`config.mk`:
```
export PLATFORM = asap7
export DESIGN_NAME = i2c_reg_seq
export DESIGN_NICKNAME = d
export VERILOG_FILES = /design/src/rtl/i2c_reg_seq.sv
export SDC_FILE = /design/constraint.sdc
export NUM_CORES = 1
export LEC_CHECK = 0
export BUFFER_PORTS_ARGS = -buffer_cell BUFx2_ASAP7_75t_R
export CORE_MARGIN = 2
export CORE_UTILIZATION = 52
export CORNER = TC
export CTS_CLUSTER_DIAMETER = 20
export DETAILED_ROUTE_END_ITERATION = 8
export HOLD_SLACK_MARGIN = 12.0
export PLACE_DENSITY = 0.78
export SYNTH_ARGS = -nofsm -noshare
export SYNTH_HDL_FRONTEND = slang
export SYNTH_SLANG_ARGS = --single-unit
```
`constraint.sdc`:
```
# times in ps, capacitances in fF
create_clock -name clk -period 290 [get_ports clk]
set_input_delay 43.5 -clock clk [delete_from_list [all_inputs] [get_ports clk]]
set_output_delay 43.5 -clock clk [all_outputs]
set_load 1 [all_outputs]
```
`src/rtl/i2c_reg_seq.sv`:
```
// i2c_reg_seq: turns register read/write requests into I2C byte-engine sequences; define I2C_RETRY_EN to retry NACKed device addresses
module i2c_reg_seq #(
  parameter int DONE_TIMEOUT = 1024,
  parameter int TO_W = 11,
  parameter int RETRIES = 2
) (
  input  logic       clk,
  input  logic       rst_n,
  input  logic       req_valid,
  output logic       req_ready,
  input  logic       req_wr,
  input  logic [6:0] req_dev,
  input  logic [7:0] req_reg,
  input  logic [7:0] req_wdata,
  output logic       rsp_valid,
  output logic [7:0] rsp_rdata,
  output logic       rsp_nack,
  output logic       rsp_timeout,
  output logic       byte_start,
  output logic [7:0] byte_data,
  output logic       byte_w_rn,
  output logic       byte_first,
  output logic       byte_last,
  output logic       byte_ack_out,
  input  logic [7:0] byte_rdata,
  input  logic       byte_ack_in,
  input  logic       byte_done
);
`ifdef I2C_RETRY_EN
  localparam bit RETRY_EN = 1'b1;
`else
  localparam bit RETRY_EN = 1'b0;
`endif
  typedef enum logic [2:0] {IDLE, ADDR_W, REG, WDATA, ADDR_R, RDATA, ABORT, RESP} state_t;
  state_t state, nxt;
  logic wr_q, nack_f, addr_nack, nack_now, retry, accept, expire, go;
  logic [6:0] dev_q, dev_s;
  logic [7:0] reg_q, wdata_q, n_data;
  logic [TO_W-1:0] cnt;
  logic [3:0] tries;
  logic n_first, n_last, n_wrn;
  always_comb begin
    accept = state == IDLE && req_valid && req_ready;
    expire = cnt == TO_W'(DONE_TIMEOUT - 1);
    nack_now = byte_ack_in && state != RDATA && state != ABORT;
    retry = RETRY_EN && addr_nack && tries < 4'(RETRIES);
    dev_s = state == IDLE ? req_dev : dev_q;
    nxt = RESP;
    case (state)
      IDLE:    nxt = ADDR_W;
      ADDR_W:  nxt = nack_now ? ABORT : REG;
      REG:     nxt = nack_now ? ABORT : (wr_q ? WDATA : ADDR_R);
      ADDR_R:  nxt = nack_now ? ABORT : RDATA;
      ABORT:   nxt = retry ? ADDR_W : RESP;
      default: nxt = RESP;
    endcase
    // read bytes and the STOP-only abort byte carry 0xFF on the data lines
    n_data = nxt == ADDR_W ? {dev_s, 1'b0} : nxt == REG ? reg_q : nxt == WDATA ? wdata_q :
             nxt == ADDR_R ? {dev_q, 1'b1} : 8'hFF;
    n_first = nxt == ADDR_W || nxt == ADDR_R;
    n_last = nxt == WDATA || nxt == RDATA || nxt == ABORT;
    n_wrn = nxt != RDATA;
    go = accept || (state != IDLE && state != RESP && byte_done && nxt != RESP);
  end
  always_ff @(posedge clk or negedge rst_n) begin
    if (!rst_n) begin
      state <= IDLE;
      req_ready <= 1'b1;
      rsp_valid <= 1'b0;
      rsp_rdata <= '0;
      rsp_nack <= 1'b0;
      rsp_timeout <= 1'b0;
      byte_start <= 1'b0;
      byte_data <= '0;
      byte_w_rn <= 1'b1;
      byte_first <= 1'b0;
      byte_last <= 1'b0;
      byte_ack_out <= 1'b1;
      wr_q <= 1'b0;
      dev_q <= '0;
      reg_q <= '0;
      wdata_q <= '0;
      cnt <= '0;
      tries <= '0;
      nack_f <= 1'b0;
      addr_nack <= 1'b0;
    end else begin
      byte_start <= 1'b0;
      rsp_valid <= 1'b0;
      case (state)
        IDLE: if (accept) begin
          wr_q <= req_wr;
          dev_q <= req_dev;
          reg_q <= req_reg;
          wdata_q <= req_wdata;
          req_ready <= 1'b0;
          tries <= '0;
          nack_f <= 1'b0;
          addr_nack <= 1'b0;
        end
        RESP: begin
          state <= IDLE;
          req_ready <= 1'b1;
        end
        default: if (byte_done) begin
          if (nack_now) begin
            nack_f <= 1'b1;
            addr_nack <= state == ADDR_W;
          end
          if (state == RDATA) rsp_rdata <= byte_rdata;
          if (state == ABORT && retry) begin
            tries <= tries + 1'b1;
            nack_f <= 1'b0;
            addr_nack <= 1'b0;
          end
          if (nxt == RESP) begin
            state <= RESP;
            rsp_valid <= 1'b1;
            rsp_nack <= nack_f | nack_now;
            rsp_timeout <= 1'b0;
          end
        end else if (expire) begin
          state <= RESP;
          rsp_valid <= 1'b1;
          rsp_nack <= nack_f;
          rsp_timeout <= 1'b1;
        end else cnt <= cnt + 1'b1;
      endcase
      if (go) begin
        state <= nxt;
        byte_start <= 1'b1;
        byte_data <= n_data;
        byte_first <= n_first;
        byte_last <= n_last;
        byte_w_rn <= n_wrn;
        cnt <= '0;
      end
    end
  end
endmodule
```
# Yosys cells after proc, flatten, opt, wreduce, memory -nomap -nowiden
# Cells that the tools add are included.
[word_totals] wordCells=107 in_bits=37 reg_bits=63 output_inout_bits=25
[op_classes] mux=35 add_sub_neg=1 bitwise=3 reduce_logical=26 n_eq_ne=25
[ops] operator="2-to-1 mux 11 bit" count=4
[ops] operator="2-to-1 mux 8 bit" count=4
[ops] operator="equality test 3 bit (second input constant)" count=7
[ops] operator="2-to-1 mux 3 bit" count=7
[ops] operator="!= test 3 bit (second input constant)" count=5
[ops] operator="2-to-1 mux 1 bit" count=14
[ops] operator="case mux 3 bit (4 select lines)" count=1
[ops] operator="AND reduction 3 bit" count=4
[ops] operator="adder 11 x 1 -> 11 bit (second input constant)" count=1
[ops] operator="equality test 11 x 10 -> 1 bit (second input constant)" count=1
[ops] operator="equality test 3 x 2 -> 1 bit (second input constant)" count=3
[ops] operator="!= test 2 x 1 -> 1 bit (second input constant)" count=4
[ops] operator="nonzero test 2 bit" count=4
[ops] operator="logical AND 1 bit" count=7
[ops] operator="2-to-1 mux 7 bit" count=1
[ops] operator="equality test 3 x 1 -> 1 bit (second input constant)" count=2
[ops] operator="case mux 3 bit (2 select lines)" count=1
[ops] operator="logical OR 1 bit" count=4
[ops] operator="!= test 2 bit (second input constant)" count=2
[ops] operator="!= test 4 x 1 -> 1 bit (second input constant)" count=1
[ops] operator="case mux 1 bit (2 select lines)" count=2
[ops] operator="AND reduction 2 bit" count=2
[ops] operator="AND reduction 4 bit" count=1
[ops] operator="nonzero test 4 bit" count=1
[ops] operator="other kinds (6)" count=7

# Depth between registers and ports, before layout
# Gate-level depths: netlist of the first run.
[logic_depth] word_depth=10 ltp_mapped=8 depth_no_buf=6

# Worst setup path before layout of the first run
# No wires, ideal clock.
[synth_timing] path_type="register -> register" start="register cnt[3]" end="register state[2]" synth_period_minus_slack_ps=294.0 t_arrival_ps=267.3 path_buffers=1 required_time_ps=263.3 path_stages_with_launch=7 setup_slack_ps=-4.0 setup_time_ps=26.7 path_cell_list="DFFASRHQNx1 OR4x2 OR5x1 BUFx6f AND3x1 AO32x1 AOI221x1"
[synth_between] elab_chain_cells=3
[synth_rtl] element="from (decl)" line_no="39" rtl="logic [TO_W-1:0] cnt;"
[synth_rtl] element="from (signal assigned)" line_no="127" rtl="end else cnt <= cnt + 1'b1;"
[synth_rtl] element="equality test 11 x 10 -> 1 bit" line_no="44" rtl="expire = cnt == TO_W'(DONE_TIMEOUT - 1);"
[synth_rtl] element="nonzero test 4 bit (no source line)"
[synth_rtl] element="AND reduction 3 bit (no source line)"
[synth_rtl] element="to (signal assigned)" line_no="130" rtl="state <= nxt;"
[synth_rtl] element="to (decl)" line_no="35" rtl="state_t state, nxt;"
# No other way between the ends.
# A chain may end at the register's enable or synchronous reset.

# Worst setup path after layout of the first run
[layout_timing] start="register state[2]" end="register byte_data[6]"
[layout_between] elab_chain_cells=10 word_cells_on_any_way=30 cone_classes="11 x eq/ne; 9 x mux; 10 x reduce/logical"
[layout_rtl] element="!= test 3 bit" line_no="45" rtl="nack_now = byte_ack_in && state != RDATA && state != ABORT;"
[layout_rtl] element="logical AND 1 bit (2 in a row)" line_no="45"
[layout_rtl] element="2-to-1 mux 2 bit, or another cell as far along" line_no="53" rtl="ADDR_R: nxt = nack_now ? ABORT : RDATA;"
[layout_rtl] element="case mux 3 bit (4 select lines)" line_no="49" rtl="case (state)"
[layout_rtl] element="equality test 3 bit" line_no="59" rtl="nxt == ADDR_R ? {dev_q, 1'b1} : 8'hFF;"
[layout_rtl] element="2-to-1 mux 8 bit" line_no="59"
[layout_rtl] element="2-to-1 mux 8 bit (3 in a row)" line_no="58" rtl="n_data = nxt == ADDR_W ? {dev_s, 1'b0} : nxt == REG ? reg_q : nxt == WDATA ? wdata_q :"
[layout_rtl] element="to (signal assigned)" line_no="132" rtl="byte_data <= n_data;"
[layout_rtl] element="to (decl)" line_no="20" rtl="output logic [7:0] byte_data,"
# Parallel ways exist; a longest one is shown, timed or not.

==> results of run 1 <==
-- placed cells by master, fill, tap and decap left out, drive strengths merged --
cell / instances
BUF: 175
TIEHI: 64
DFFASRHQN: 63
INV: 45
AO21: 43
NOR2: 29
OA21: 21
NAND2: 19
AND2: 18
OR3: 10
AND3: 10
AOI221: 8
AO221: 7
OA211: 6
AOI21: 5
XNOR2: 5
NOR3: 4
AND4: 4
OR4: 4
OAI21: 3
AO32: 3
OR2: 2
OR5: 2
XOR2: 2
MAJ: 1
AO22: 1
NAND3: 1
AO31: 1
AOI211: 1
AO222: 1
AOI22: 1
-- kinds of logic (layout without fill, tap and decap cells) --
kind of cell / count (synthesis) / after routing / synth area share, %
AOI/OAI and AO/OA: 101 / 101 / 22.78
adders and majority gates: 1 / 1 / 0.2622
other: 1 / 64 / 0.08739
and+or+nand+nor: 103 / 103 / 19.23
DFF: 63 / 63 / 47.71
xor gates and xnor gates: 7 / 7 / 2.272
buffers and inverters: 66 / 220 / 7.661
-- worst max-delay path, stage by stage, from the launching register on --
cell and delay (ps):
DFFASRHQNx1 85, INVx1 26, OR3x1 35, AO21x1 26, AND2x2 22, INVx1 22
BUFx6f 29, OA21x2 24
-- repair_timing --
item / 4_1_cts / 5_1_grt
endpoints found under the hold margin: 57 / 2
hold buffers: 66 / 2
endpoints found under the setup margin: 4 / 11
setup buffers: 3 / 2
gates resized for setup: 0 / 2
pin swaps: 0 / 1
-- per-layer routing --
metal | GRT usage (%) | part of all wire (%) | vias to the layer above
M1 | - | - | 1519
M2 | 15.91 | 37 | 2171
M3 | 13.48 | 47 | 277
M4 | 2.755 | 11 | 55
M5 | 2.818 | 5.0 | 4
M6 | 0 | 0 | 0
M7 | 0 | 0 | -
-- stage by stage --
stage	std cells	hold slack [ps]	total power [mW]	instance area, um2	worst slack (ps)
detailed placement	540	57.46	1.130	60.11	2.819
global placement	540	57.65	1.121	60.11	4.437
floorplan	405	16.83	0.9802	52.81	1.242
CTS	625	12.18	1.317	66.69	3.035
finish	629	19.68	1.323	67.13	4.147
global route	629	16.23	1.371	67.13	-1.014
-- power by group through the flow --
| stage | logic, mW | clock network, mW | registers (mW) |
|---|---|---|---|
| 2_1_floorplan | 0.506 | 0 | 0.474 |
| 3_3_place_gp | 0.633 | 0 | 0.488 |
| 3_5_place_dp | 0.641 | 0 | 0.489 |
| 4_1_cts | 0.669 | 0.170 | 0.478 |
| 5_1_grt | 0.706 | 0.179 | 0.486 |
| 6_report | 0.673 | 0.170 | 0.480 |
-- final cells by class --
cell class              count  area [um2]  share of cell area, %
multi-input cells         212       22.29                  33.21
clock inverters             5      0.4957                 0.7385
clock buffers              11       1.006                  1.499
tie cells                  64       2.799                  4.170
repair buffers            164       12.83                  19.11
well taps                  70       2.041                  3.041
inverters                  40       1.779                  2.650
flip-flops and latches     63       23.88                  35.58
-- sequential cells by signal, summed over array words and instances, names as in the netlist, 3 cells and up --
name,count
wdata_q,8
cnt,11
dev_q,7
rsp_rdata,8
reg_q,8
state,3
byte_data,8
-- worst max path at each step --
| stage | from | endpoint | slack [ps] | cells after the start |
|---|---|---|---|---|
| finish | state[2] | byte_data[6] | 4 | 7 |
| global route | cnt[3] | state[1] | -1 | 6 |
| CTS | state[2] | cnt[9] | 3 | 6 |
| detailed placement | state[2] | cnt[5] | 3 | 6 |
| global placement | state[0] | byte_data[1] | 4 | 6 |
| floorplan | cnt[3] | cnt[0] | 1 | 6 |
==> qor.csv, run 1 <==
metric;value;unit
report.final.hold_viol_count;0;
worstSetupStartpointType;register;
drv_cap;0;
yosys-top-cells-count;DFFASRHQNx1 (63), AO21x1 (43), INVx1 (38);
die-area;190.7;um2
drtPass1Iterations;4;
syn_area;50.05;um2
synth.distinct_cells;37;
vias;4026;
cts.reportedPaths.clkPinSlew;38;ps
r2r_end;byte_data[6];
syn_area_per_cell;0.1464;um2
ys_seq_area_share;47.71;%
die_h;13.81;um
nets;591;
pwr-share-comb;50.9;%
wl_per_cell;1.801;um
gr-total-overflow;0;
p_sw_share;37.57;%
worst_ep_required_time;339;ps
htree_levels;3;
ir_drop;5595;uV
critPathMaxFanout;10;
wl_m3;533;um
final.fill_count;456;
hold_class;primary input to asynchronous set/reset pin;
cts_tree;done;
endpoint_kind;register;
drt_iter0_drc;120;
p_clk_share;12.8;%
via_per_inst;6.401;
drive_gt1_share;42.75;%
path_class;register to register;
p_int;0.8258;mW
setup_violations;0;
switchingPower;0.4970;mW
grt_max_degree;52;
cp.arrival;335;ps
clk_latency;64;ps
ant_nets;0;
synth_flop_cell;DFFASRHQNx1;
grt_usage;7.109;%
yosys.area.top_type;DFFASRHQNx1;
io_pins;62;
slew_headroom;60.18;%
seqPwrFrac;36.3;%
wl;1133;um
pwr_density_cell;19710;mW/mm2
route.m4.wl;123;um
root_buffer;BUFx2;
synth_top_area_share;47.71;%
cts_buffers;9;
wirelength_m2;419;um
final_max_slew_viol_count;0;
async_flop_share;100.0;%
cts.sinks;63;
leakagePower;48.50;nW
status;complete, no violations;
gp_congestion;0.5606;
rows;35;
clk_path_buf_depth;2;
yosysWarningCount;1;
n_antenna_cell;0;
synth.top_cells.by_area;DFFASRHQNx1 (48%), AO21x1 (7.5%), NOR2x1 (5.1%);
grt_pass1_vias;3668;
fin_tns_setup;0;ps
timing.fmax;3498;MHz
grt_pass1_wl;1798;um
period_needed;285.9;ps
worst_slew_pin_slew;127.4;ps
die_w;13.81;um
rr_worst_depth;7;
initial_core_util;54.49;%
finalClockSkew;6.308;ps
syn_to_final_growth;34.11;%
post-route-util;73.08;%
ys_ff_latch;63;
regToRegSetupSlack;4;ps
portBuffers;60;
post-synth-top-count-cell;DFFASRHQNx1;
fp.coreArea;91.85;um2
drc;0;
reg2reg_from;state[2];
min_period_over_period;98.57;%
dp_hpwl;784.8;um
syn-instance-count;342;
(Power assumes the default switching activity.)
==> run 2, diff against run 1 <==
Settings changed: CORE_UTILIZATION 52 to 53, CTS_BUF_LIST from default to BUFx8_ASAP7_75t_R, PLACE_DENSITY 0.78 to 0.8.
==> run 2 against run 1 <==
Compared with the run above:
- flip-flop and latch count is the same
- sequential share of layout area grew 2.0 points
- clock skew down 3.5 ps
==> qor.csv, run 2 (synthesis results as in run 1) <==
metric;value;unit
status;complete, no violations;
cts.sinks;63;
worstSetupStartpointType;register;
reg2reg_from;state[2];
final_cell_count_no_fill;574;
path_class;register to register;
gp_congestion;0.5434;
critPathMaxFanout;10;
seqPwrFrac;35.7;%
fin_tns_setup;0;ps
clk_path_buf_depth;2;
final_common_cell;BUFx2;
die_w;13.72;um
vias;3732;
die_h;13.72;um
nets;536;
switchingPower;0.4810;mW
hold_ws;12.95;ps
cts_tree;done;
cts.reportedPaths.clkPinSlew;14;ps
die-area;188.2;um2
slew_headroom;68.65;%
r2r_end;byte_data[1];
regToRegSetupSlack;7;ps
top_register;cnt;
rsz0062_at_grt;no;
grt_pass1_wl;1633;um
drc;0;
drtPass1Iterations;4;
min_to;wr_q;
leakagePower;44.92;nW
grt_max_degree;32;
htree_levels;3;
gr-total-overflow;0;
clk_latency;52;ps
drv_cap;0;
min_delay_path_depth;3;
path_common_cell;INVx1;
grt_usage;6.550;%
n_antenna_cell;0;
cp_slowest_stage_delay;67;ps
hold_class;primary input to register;
cts_buffers;9;
syn_to_final_growth;26.94;%
p_int;0.8664;mW
drt_iter0_drc;149;
dp_cells;536;
min_period_over_period;97.71;%
fp.coreArea;91.34;um2
grt_pass1_vias;3295;
finalClockSkew;2.829;ps
slowest_stage;DFFASRHQNx1;
via_per_inst;6.502;
wl_per_cell;1.793;um
dp_hpwl;774.6;um
pwr-share-comb;48.5;%
endpoint_kind;register;
drive_gt1_share;36.90;%
pwr_density_cell;21210;mW/mm2
post_dp_cell_area;59.76;um2
ant_nets;0;
fin_area;63.54;um2
cp.arrival;318;ps
worst_slew_pin_slew;100.3;ps
cp_cell_sequence;INVx1 -> OR3x1 -> AO21x1 -> AND2x2 -> INVx1 -> BUFx3 -> OA21x2;
io_pins;62;
layout.cells.most_common_list;BUFx2 (81), TIEHIx1 (64), DFFASRHQNx1 (63), AO21x1 (43), INVx1 (39);
period_needed;283.3;ps
portBuffers;60;
rows;35;
p_total;1.347;mW
wl;1029;um
ir_drop;6157;uV
report.final.hold_viol_count;0;
initial_core_util;54.80;%
hp-start;req_wr;
p_sw_share;35.70;%
rr_worst_depth;7;
timing.fmax;3529;MHz
final_max_slew_viol_count;0;
largest_reg_flops;11;
root_buffer;BUFx8;
setup_violations;0;
p_clk_share;15.8;%
worst_ep_required_time;324;ps
## run 2: worst max path at each step
stage	slack [ps]	startpoint	to	cells after the start
2_1_floorplan	1	cnt[3]	cnt[0]	6
3_3_place_gp	2	cnt[2]	cnt[0]	5
3_5_place_dp	0.8	cnt[2]	cnt[0]	5
4_1_cts	4	state[1]	byte_data[1]	5
5_1_grt	0.3	state[2]	byte_data[4]	7
6_report	7	state[2]	byte_data[1]	7
## run 2: metal layers
metal | GRT usage [%] | vias up | routed length (um)
M7 | 0 | - | 0
M6 | 0 | 0 | 0
M5 | 2.508 | 0 | 39
M4 | 2.719 | 39 | 141
M3 | 12.15 | 274 | 475
M2 | 14.82 | 2010 | 372
M1 | - | 1409 | -
## run 2: through the flow
step | worst slack, ps | utilization [%]
after floorplan | 1.242 | -
after global placement | 2.196 | 65.43
after detailed placement | 0.8065 | 65.43
after CTS | 4.198 | 68.73
after global routing | 0.3177 | 69.56
final | 6.655 | 69.56
## run 2: what timing repair did
item / in CTS / in global routing
endpoints found under the setup margin: 1 / 6
endpoints found under the hold margin: 28 / 8
cloned: 0 / 0
gates resized for setup: 1 / 2
hold buffers: 13 / 8
setup buffers: 0 / 1
## run 2: critical path, delay by kind of cell (launching register included)
kind,cells,cell delay [ps]
AOI/OAI and AO/OA,2,61
and+or+nand+nor,2,65
DFF,1,67
buffers and inverters,3,70
## run 2: cell type report
type / count / area [um2]
tap: 70 / 2.041
timing repair buffer: 109 / 8.646
sequential: 63 / 23.88
multi-input combinational: 212 / 22.34
inverter: 40 / 1.779
clock inverter: 7 / 0.4811
clock buffer: 9 / 1.575
fill: 458 / 27.80
tie: 64 / 2.799
## run 2: power groups by stage
stage / Sequential [mW] / Clock, mW / Combinational (mW)
final: 0.481 / 0.213 / 0.653
after global routing: 0.487 / 0.224 / 0.688
after CTS: 0.486 / 0.214 / 0.641
after detailed placement: 0.490 / 0 / 0.638
after global placement: 0.490 / 0 / 0.629
after floorplan: 0.474 / 0 / 0.506
==> run 3, diff against run 2 <==
Settings changed: BUFFER_PORTS_ARGS -buffer_cell BUFx2_ASAP7_75t_R to default, CORE_UTILIZATION 53 to 55, DONT_BUFFER_PORTS from default to 1, PLACE_DENSITY 0.8 to 0.76, TNS_END_PERCENT from default to 100.
==> run 3 against run 2 <==
Compared with the run above:
- clock-buffer cell count unchanged
- core utilization increased by 1.1 points
- first-iteration DRC count decreased by 15%
- routed wire length increased by 1.1%
- cell count decreased by 5.4%
- register-to-register slack got worse by 3 ps
- hold slack got worse by 0.20 ps
- non-clock buffer count decreased by 29
- die area decreased by 2.6%
- critical path type unchanged
- critical endpoint is now dev_q[0]
- largest power group unchanged
==> qor.csv, run 3 (synthesis results as in run 1) <==
metric;value;unit
fp.coreArea;86.75;um2
path_class;register to register;
switchingPower;0.4777;mW
endpoint_kind;register;
status;complete, no violations;
leakagePower;42.27;nW
pwr-share-comb;47.7;%
wl_per_cell;1.915;um
hold_ws;12.75;ps
final.fill_count;409;
cts_tree;done;
vias;3668;
cts.reportedPaths.clkPinSlew;15;ps
ir_drop;6042;uV
gp_congestion;0.5693;
post-route-util;70.69;%
cts.sinks;63;
final_common_cell;TIEHIx1;
die-area;183.3;um2
die_w;13.54;um
report.final.hold_viol_count;0;
drt_iter0_drc;126;
syn_to_final_growth;22.52;%
p_sw_share;35.86;%
grt_usage;6.828;%
layout.cells.most_common_list;TIEHIx1 (64), DFFASRHQNx1 (63), BUFx2 (52), AO21x1 (43), INVx1 (39);
seqPwrFrac;36.2;%
htree_levels;3;
grt_max_degree;64;
fin_area;61.32;um2
critPathMaxFanout;35;
cp.arrival;333;ps
drv_cap;0;
drtPass1Iterations;2;
final_cell_count_no_fill;543;
ant_nets;0;
min_period_over_period;98.68;%
top_register;cnt;
clk_path_buf_depth;2;
drc;0;
grt_pass1_wl;1630;um
timing.fmax;3494;MHz
slew_headroom;65.15;%
clk_latency;53;ps
dp_cells;474;
worst_slew_pin_slew;111.5;ps
cts_buffers;9;
wl;1040;um
n_antenna_cell;0;
worst_ep_required_time;337;ps
postCtsSetupRepairBufs;0;
finalClockSkew;3.280;ps
nets;507;
period_needed;286.2;ps
largest_reg_flops;11;
rsz0062_at_grt;no;
pwr_density_cell;21720;mW/mm2
io_pins;62;
hold_class;primary input to register;
via_per_inst;6.755;
initial_core_util;57.70;%
p_clk_share;16.0;%
setup_violations;0;
fin_tns_setup;0;ps
grt_pass1_vias;3273;
dp_hpwl;735.6;um
post_dp_cell_area;55.27;um2
worstSetupStartpointType;register;
root_buffer;BUFx8;
gr-total-overflow;0;
p_int;0.8544;mW
die_h;13.54;um
portBuffers;0;
drive_gt1_share;32.84;%
rows;34;
final_max_slew_viol_count;0;
==> run 3: cell types whose count changed in the layout (fill, tap and decap cells not counted), sizes merged <==
| cell | before | now |
|---|---|---|
| BUF | 118 | 89 |
==> run 3: path summary, 6_finish.rpt <==
path                            startpoint          to  slack [ps]  depth (start not counted)
worst min register to register  byte_first  byte_first          60                          1
max in group asynchronous            rst_n   byte_w_rn         223                          2
worst max register to register    state[2]    dev_q[0]           4                          7
min in group asynchronous            rst_n      cnt[9]          16                          2
worst max-delay path              state[2]    dev_q[0]           4                          7
worst min-delay path                req_wr        wr_q          13                          3
==> run 3: layout make-up <==
| class | count | area, um2 | share of cell area [%] |
|---|---|---|---|
| sequential | 63 | 23.88 | 38.94 |
| clock buffer | 9 | 1.575 | 2.568 |
| tap | 68 | 1.983 | 3.233 |
| tie | 64 | 2.799 | 4.565 |
| multi-input combinational | 212 | 22.32 | 36.40 |
| clock inverter | 7 | 0.4811 | 0.7846 |
| timing repair buffer | 80 | 6.503 | 10.60 |
| inverter | 40 | 1.779 | 2.901 |
==> run 3: through the flow <==
| stage | setup slack, ps | power [mW] |
|---|---|---|
| floorplan | 1.242 | 0.9802 |
| global placement | 6.786 | 1.062 |
| detailed placement | 3.545 | 1.069 |
| CTS | 2.196 | 1.331 |
| global route | 0.1596 | 1.381 |
| finish | 3.816 | 1.332 |
==> run 3: repair_timing <==
action                                  4_1_cts  5_1_grt
endpoints found under the setup margin        0        6
endpoints found under the hold margin        96        3
hold buffers                                 50        3
==> run 3: power groups by stage <==
stage | sequential, mW | clock [mW] | combinational (mW)
floorplan | 0.474 | 0 | 0.506
global placement | 0.486 | 0 | 0.576
detailed placement | 0.487 | 0 | 0.582
CTS | 0.482 | 0.215 | 0.634
global route | 0.489 | 0.224 | 0.668
finish | 0.483 | 0.213 | 0.636
==> run 3: layer usage <==
| metal | up-vias | wire length [um] | global-route usage (%) | share of wire, % |
|---|---|---|---|---|
| M1 | 1351 | - | - | - |
| M2 | 1974 | 350 | 14.88 | 34 |
| M3 | 300 | 503 | 13.43 | 48 |
| M4 | 43 | 145 | 2.993 | 14 |
| M5 | 0 | 41 | 2.214 | 3.9 |
| M6 | 0 | 0 | 0 | 0 |
| M7 | - | 0 | 0 | 0 |
==> run 3: worst max-delay path, cell delays in order (launching register included) <==
cell and delay (ps):
DFFASRHQNx1 65, BUFx3 30, AND3x1 39, AND3x1 36, BUFx6f 37, NOR2x1 19
AO21x1 24, BUFx2 19
